==> config.mk <==
export PLATFORM = asap7
export DESIGN_NAME = retire_trace_unit
export DESIGN_NICKNAME = d
export VERILOG_FILES = /design/src/rtl/retire_trace_pkg.sv /design/src/rtl/retire_trace_unit_trace_fifo.sv /design/src/rtl/retire_trace_unit.sv
export SDC_FILE = /design/constraint.sdc
export NUM_CORES = 2
export LEC_CHECK = 0
export BUFFER_PORTS_ARGS = -buffer_cell BUFx2_ASAP7_75t_R
export CORE_ASPECT_RATIO = 0.8
export CORE_MARGIN = 0.75
export CORE_UTILIZATION = 50
export CORNER = WC
export CTS_CLUSTER_DIAMETER = 25
export DETAILED_ROUTE_END_ITERATION = 6
export PLACE_DENSITY = 0.79
export SYNTH_ARGS = -nofsm -noshare
export SYNTH_HDL_FRONTEND = slang
export SYNTH_SLANG_ARGS = --single-unit
==> constraint.sdc <==
# times in ps, capacitances in fF
create_clock -name clk -period 910 [get_ports clk]
set_clock_uncertainty 15 [all_clocks]
set_input_delay 45.5 -clock clk [delete_from_list [all_inputs] [get_ports clk]]
set_output_delay 45.5 -clock clk [all_outputs]
set_load 1 [all_outputs]
==> src/rtl/retire_trace_pkg.sv <==
// Shared types and constants for the retire trace unit.
// Optional feature macro TRACE_CYCLE_STAMP_EN adds a cycle stamp to every record.
package retire_trace_pkg;

  localparam int REC_CNT_W = 32;

  localparam logic [3:0] NO_ERROR               = 4'd0;
  localparam logic [3:0] HALTED_ON_MEMORY_ERROR = 4'd1;
  localparam logic [3:0] HALTED_ON_HALT         = 4'd2;
  localparam logic [3:0] HALTED_ON_ILLEGAL      = 4'd3;

  typedef enum logic [1:0] {
    RUN    = 2'd0,
    DRAIN  = 2'd1,
    HALTED = 2'd2
  } rt_state_e;

  typedef struct packed {
    logic [63:0]          pc;
    logic                 wr_en;
    logic [4:0]           wr_idx;
    logic [63:0]          wr_data;
`ifdef TRACE_CYCLE_STAMP_EN
    logic [REC_CNT_W-1:0] cycle;
`endif
  } retire_rec_t;

endpackage

==> src/rtl/retire_trace_unit_trace_fifo.sv <==
// Multi-push / single-pop circular FIFO of retire records with lane compaction.
// Valid lanes land in consecutive slots; lanes beyond the free space are dropped youngest-first.
module trace_fifo
  import retire_trace_pkg::*;
#(
  parameter int RET_W = 2,
  parameter int DEPTH = 8
) (
  input  logic                   clk,
  input  logic                   rst,
  input  logic [RET_W-1:0]       push_vld,
  input  retire_rec_t            push_rec [RET_W],
  input  logic                   pop_req,
  output retire_rec_t            head_rec,
  output logic [$clog2(DEPTH):0] occ,
  output logic                   drop
);

  localparam int PW = $clog2(DEPTH);

  logic [PW-1:0] head;
  logic [PW-1:0] tail;
  logic [PW:0]   free_slots;
  logic [PW:0]   n_keep;
  logic [PW:0]   rank [RET_W];
  logic [RET_W-1:0] keep;
  logic          pop;
  retire_rec_t   mem [DEPTH];

  assign pop      = pop_req && (occ != '0);
  assign head_rec = mem[head];

  // The same-cycle pop frees a slot the push may already use.
  always_comb begin
    free_slots = (PW+1)'(DEPTH) - occ + (PW+1)'(pop);
    n_keep     = '0;
    keep       = '0;
    drop       = 1'b0;
    for (int i = 0; i < RET_W; i++) begin
      rank[i] = n_keep;
      if (push_vld[i]) begin
        if (n_keep < free_slots) begin
          keep[i] = 1'b1;
          n_keep  = n_keep + (PW+1)'(1);
        end else begin
          drop = 1'b1;
        end
      end
    end
  end

  always_ff @(posedge clk) begin
    for (int i = 0; i < RET_W; i++) begin
      if (keep[i]) mem[tail + rank[i][PW-1:0]] <= push_rec[i];
    end
  end

  always_ff @(posedge clk) begin
    if (rst) begin
      head <= '0;
      tail <= '0;
      occ  <= '0;
    end else begin
      head <= head + PW'(pop);
      tail <= tail + n_keep[PW-1:0];
      occ  <= occ - (PW+1)'(pop) + n_keep;
    end
  end

endmodule

==> src/rtl/retire_trace_unit.sv <==
// Commit-side trace/perf unit: counters, trace FIFO, orderly halt sequencing.
// TRACE_CYCLE_STAMP_EN adds trc_cycle_o carrying the cycle count at push time.
module retire_trace_unit
  import retire_trace_pkg::*;
#(
  parameter int RET_W      = 2,
  parameter int FIFO_DEPTH = 8,
  parameter int CNT_W      = 32
) (
  input  logic                  clk,
  input  logic                  rst,
  input  logic [RET_W-1:0]      ret_vld_i,
  input  logic [RET_W-1:0]      ret_wr_en_i,
  input  logic [RET_W-1:0][4:0] ret_wr_idx_i,
  input  logic [RET_W-1:0][63:0] ret_wr_data_i,
  input  logic [RET_W-1:0][63:0] ret_npc_i,
  input  logic [3:0]            core_error_status_i,
  output logic                  ret_stall_o,
  output logic                  trc_vld_o,
  input  logic                  trc_rdy_i,
  output logic [63:0]           trc_pc_o,
  output logic                  trc_wr_en_o,
  output logic [4:0]            trc_wr_idx_o,
  output logic [63:0]           trc_wr_data_o,
`ifdef TRACE_CYCLE_STAMP_EN
  output logic [CNT_W-1:0]      trc_cycle_o,
`endif
  output logic [CNT_W-1:0]      clock_count_o,
  output logic [CNT_W-1:0]      instr_count_o,
  output logic                  overflow_o,
  output logic                  halt_o,
  output logic [3:0]            halt_code_o
);

  localparam int OCC_W = $clog2(FIFO_DEPTH) + 1;
  localparam int NW    = $clog2(RET_W + 1);

  logic [1:0]       state;
  logic             running;
  logic [OCC_W-1:0] occ;
  logic             drop;
  logic [RET_W-1:0] push_vld;
  retire_rec_t      push_rec [RET_W];
  retire_rec_t      head_rec;
  logic [NW-1:0]    n_ret;
  logic [CNT_W:0]   instr_sum;

  assign running     = (state == RUN);
  assign push_vld    = running ? ret_vld_i : '0;
  assign trc_vld_o   = (occ != '0);
  assign ret_stall_o = running && (occ > OCC_W'(FIFO_DEPTH - RET_W));
  assign halt_o      = (state == HALTED);

  assign trc_pc_o      = head_rec.pc;
  assign trc_wr_en_o   = head_rec.wr_en;
  assign trc_wr_idx_o  = head_rec.wr_idx;
  assign trc_wr_data_o = head_rec.wr_data;
`ifdef TRACE_CYCLE_STAMP_EN
  assign trc_cycle_o   = CNT_W'(head_rec.cycle);
`endif

  always_comb begin
    n_ret = '0;
    for (int i = 0; i < RET_W; i++) begin
      n_ret = n_ret + NW'(ret_vld_i[i]);
    end
  end

  // Dropped lanes still count as retired.
  assign instr_sum = {1'b0, instr_count_o} + (CNT_W+1)'(n_ret);

  always_comb begin
    for (int i = 0; i < RET_W; i++) begin
      push_rec[i]         = '0;
      push_rec[i].pc      = ret_npc_i[i] - 64'd4;
      push_rec[i].wr_en   = ret_wr_en_i[i];
      push_rec[i].wr_idx  = ret_wr_idx_i[i];
      push_rec[i].wr_data = ret_wr_data_i[i];
`ifdef TRACE_CYCLE_STAMP_EN
      push_rec[i].cycle   = REC_CNT_W'(clock_count_o);
`endif
    end
  end

  trace_fifo #(
    .RET_W (RET_W),
    .DEPTH (FIFO_DEPTH)
  ) u_fifo (
    .clk      (clk),
    .rst      (rst),
    .push_vld (push_vld),
    .push_rec (push_rec),
    .pop_req  (trc_rdy_i),
    .head_rec (head_rec),
    .occ      (occ),
    .drop     (drop)
  );

  always_ff @(posedge clk) begin
    if (rst) begin
      state         <= RUN;
      clock_count_o <= '0;
      instr_count_o <= '0;
      overflow_o    <= 1'b0;
      halt_code_o   <= NO_ERROR;
    end else begin
      case (state)
        RUN: begin
          if (clock_count_o != '1) clock_count_o <= clock_count_o + CNT_W'(1);
          instr_count_o <= instr_sum[CNT_W] ? '1 : instr_sum[CNT_W-1:0];
          if (drop) overflow_o <= 1'b1;
          if (core_error_status_i != NO_ERROR) begin
            halt_code_o <= core_error_status_i;
            state       <= DRAIN;
          end
        end
        DRAIN: begin
          if (occ == '0) state <= HALTED;
        end
        HALTED: ;
        default: state <= RUN;
      endcase
    end
  end

endmodule

==> impl_metrics.csv <==
group,metric,value,unit
hold_path,hold_depth,4,
timing,period_share,0.9738,
synthesis,synthFlopType,"DFFHQNx1",
route,m3_length,12560,um
power,intPower,4191,uW
synthesis,yosysWarnings,1,
setup_path,cp_cell_sequence,"AND2x2, AO31x2, INVx1, AND2x2, AND3x1, OR2x2, BUFx5, NOR2x1, AO221x1, BUFx2",
final_layout,diodes,0,
power,p_switching,1918,uW
floorplan,die_area,0.001898,mm^2
floorplan,core,0.001763,mm^2
cts,postCtsSetupRepairBufs,0,
route,drtAntennaViolNets,0,
timing,finalSetupTns,0,ps
timing,fmax,1.128,GHz
cts,clock-sinks,1153,
final_layout,drive_above_1_share,0.3742,
setup_path,r2r-start,"u_fifo.occ[1]",
synthesis,synth_area_per_cell,0.1311,um^2
route,wl_per_cell,3.350,um
outcome,outcome,"completed",
final_layout,layoutNonFillerInstCount,8048,
flow_run,cap_violations,0,
setup_path,crit_slowest_cell,"OR2x2",
power,p_comb_frac,0.425,
grt,overflow,0,
place,dp_slack,74.77,ps
grt,grt_pass1_wl,38880,um
place,portBuffers,482,
route,drc,0,
place,place_area,899.6,um^2
cts,ctsHoldBuffers,831,
power,peakVddDrop,3.167,mV
power,seq_power_share,0.403,
route,m2_length,8118,um
grt,grt_max_degree,108,
timing,worstMarginPinSlew,285.7,ps
synthesis,ys_async_sr_fraction,0,
synthesis,ys_seq_area_frac,0.3801,
setup_path,cp.arrival,993,ps
cts,cts_root_buf,"BUFx16f",
final_layout,mostFrequentLayoutCells,"BUFx2, DFFHQNx1, NOR2x1",
synthesis,syn-cell-area,884.5,um^2
final_layout,nNetsFinal,7930,
timing,hold_viol,0,
setup_path,r2r_cells,10,
final_layout,area_growth,12.46,%
cts,cts_buffer_depth,3,
synthesis,synthCells,6746,
cts,numCtsBuffers,61,
hold_path,min_path_type,"input pin to flop",
synthesis,syn_nets,7026,
synthesis,synthDistinctLibCells,40,
power,p_leak,11.53,uW
power,swShare,0.3134,
final_layout,fin_area,994.8,um^2
power,powerDensity,6153,mW/mm^2
timing,setup_ws,23.84,ps
final_layout,final_common_cell,"BUFx2",
cts,htreeDepth,2,
setup_path,cpMostUsedCell,"AND2x2",
cts,cts_resized,0,
timing,setup_violations,0,
route,finalWirelength,26960,um
grt,grt_usage,0.1622,
route,first_iter_violations,3047,
floorplan,initial_core_util,0.5017,
setup_path,setup.worst_path.start_class,"flop",
setup_path,cp_data_required_time,1017,ps
final_layout,fill_cells,8147,
route,vias_per_cell,9.315,
synthesis,ys_ff_latch,1153,
timing,min_period,886.2,ps
route,wl_m4,5343,um
place,hpwlAfterDp,15200,um
cts,cts_tree,"built",
grt,grt_pass1_vias,65580,
timing,slew_viol_final,0,
setup_path,crit_type,"flop to flop",
floorplan,io_pins,483,
setup_path,crit_path_start,"u_fifo.occ[1]",
timing,fin_hold_ws,7.632,ps
timing,rsz0062_at_grt,"false",
route,dr.pass1.iters,5,
setup_path,cp.buffers_inverters,3,
floorplan,row_count,139,
place,gp_congestion,0.5894,
cts,cts.clk_slew.worst_paths,23,ps
timing,relSlewSlack,0.1073,
setup_path,cp-end-kind,"flop",
setup_path,max_stage_delay,147,ps
route,vias,74970,
power,pwr-share-clk,0.172,
hold_path,min-delay-start,"rst",
cts,clk_latency,140,ps
setup_path,crit_family,"simple AND/OR/NAND/NOR gates",
place,dp_cells,7104,
floorplan,die_y,39.12,um
floorplan,die_width,48.52,um
setup_path,path_depth,10,
setup_path,crit_fanout,17,
-- registers in the layout (all words and copies together) (netlist names) --
register / flops
u_fifo.mem: 1072
u_fifo.occ: 4
overflow_o: 1
instr_count_o: 32
state: 2
u_fifo.head: 3
clock_count_o: 32
u_fifo.tail: 3
halt_code_o: 4
-- Yosys cell counts, types with 8 or more instances --
| cell type | count | area, um^2 |
|---|---|---|
| AO221x1 | 791 | 115.3 |
| OR3x1 | 304 | 26.59 |
| BUFx4f | 10 | 1.166 |
| AO21x1 | 322 | 28.17 |
| NOR2x1 | 808 | 70.68 |
| OR5x1 | 18 | 2.100 |
| NAND2x1 | 458 | 40.07 |
| AOI21x1 | 8 | 0.9331 |
| OA211x2 | 440 | 51.32 |
| OA21x2 | 262 | 26.74 |
| AO22x1 | 11 | 1.443 |
| OAI22x1 | 26 | 3.791 |
| OR4x1 | 73 | 7.450 |
| INVx1 | 501 | 21.91 |
| OA31x2 | 9 | 1.968 |
| XNOR2x2 | 109 | 17.48 |
| OR2x2 | 245 | 21.43 |
| AND3x1 | 45 | 3.937 |
| BUFx2 | 570 | 41.55 |
| AO32x1 | 114 | 13.30 |
| OAI21x1 | 173 | 20.18 |
| DFFHQNx1 | 1153 | 336.2 |
| OA222x2 | 11 | 1.925 |
| BUFx3 | 40 | 3.499 |
| XOR2x2 | 14 | 2.245 |
| AND2x2 | 197 | 17.23 |
-- path summary, 6_finish.rpt --
| kind | end | slack [ps] |
|---|---|---|
| setup / recovery | u_fifo.mem[1][69] | 24 |
| hold / removal | instr_count_o[31] | 8 |
| setup reg to reg | u_fifo.mem[1][69] | 24 |
| hold reg to reg | u_fifo.mem[3][114] | 68 |
-- through the flow --
stage	util	total power [uW]
3_3_place_gp	0.5102	4839
4_1_cts	0.5642	6067
5_1_grt	0.5642	6276
6_report	0.5642	6121
2_1_floorplan	-	4448
3_5_place_dp	0.5102	4869
-- worst register-to-register path, stage by stage (launching register included) --
cell	delay, ps
DFFHQNx1	127
AND2x2	61
AO31x2	46
INVx1	97
AND2x2	70
AND3x1	99
OR2x2	148
BUFx5	101
NOR2x1	31
AO221x1	47
BUFx2	31
-- final cells by class --
| cell class | count | area [um^2] | area share |
|---|---|---|---|
| clock inverter | 15 | 2.814 | 0.002829 |
| multi-input combinational | 4472 | 480.2 | 0.4827 |
| inverter | 501 | 22.07 | 0.02219 |
| timing repair buffer | 1461 | 111.5 | 0.1121 |
| sequential | 1153 | 336.3 | 0.3381 |
| clock buffer | 98 | 31.77 | 0.03194 |
| tap | 348 | 10.15 | 0.01020 |
-- routing by layer --
metal  part of all wire  global-route usage  vias to the layer above
M7                    0                   0                        -
M6              0.00063                   0                        2
M1                    -                   -                    26060
M5                0.034             0.03187                       19
M2                 0.30              0.3802                    39360
M4                 0.20             0.05577                      958
M3                 0.47              0.3245                     8575
-- logic make-up after synthesis --
kind of cell / share of synthesized area
DFF: 0.3801
and+or+nand+nor: 0.2156
buffers and inverters: 0.07703
adders and majority gates: 0.0008406
xor gates and xnor gates: 0.02290
AOI/OAI and AO/OA: 0.3036
-- power groups by stage --
stage / Combinational [uW] / Clock, uW / Sequential (uW)
after CTS: 2560 / 1050 / 2460
after global routing: 2700 / 1080 / 2490
final: 2600 / 1050 / 2470
after floorplan: 1990 / 0 / 2460
after global placement: 2340 / 0 / 2500
after detailed placement: 2370 / 0 / 2500
Power figures use the tool's default switching activity.
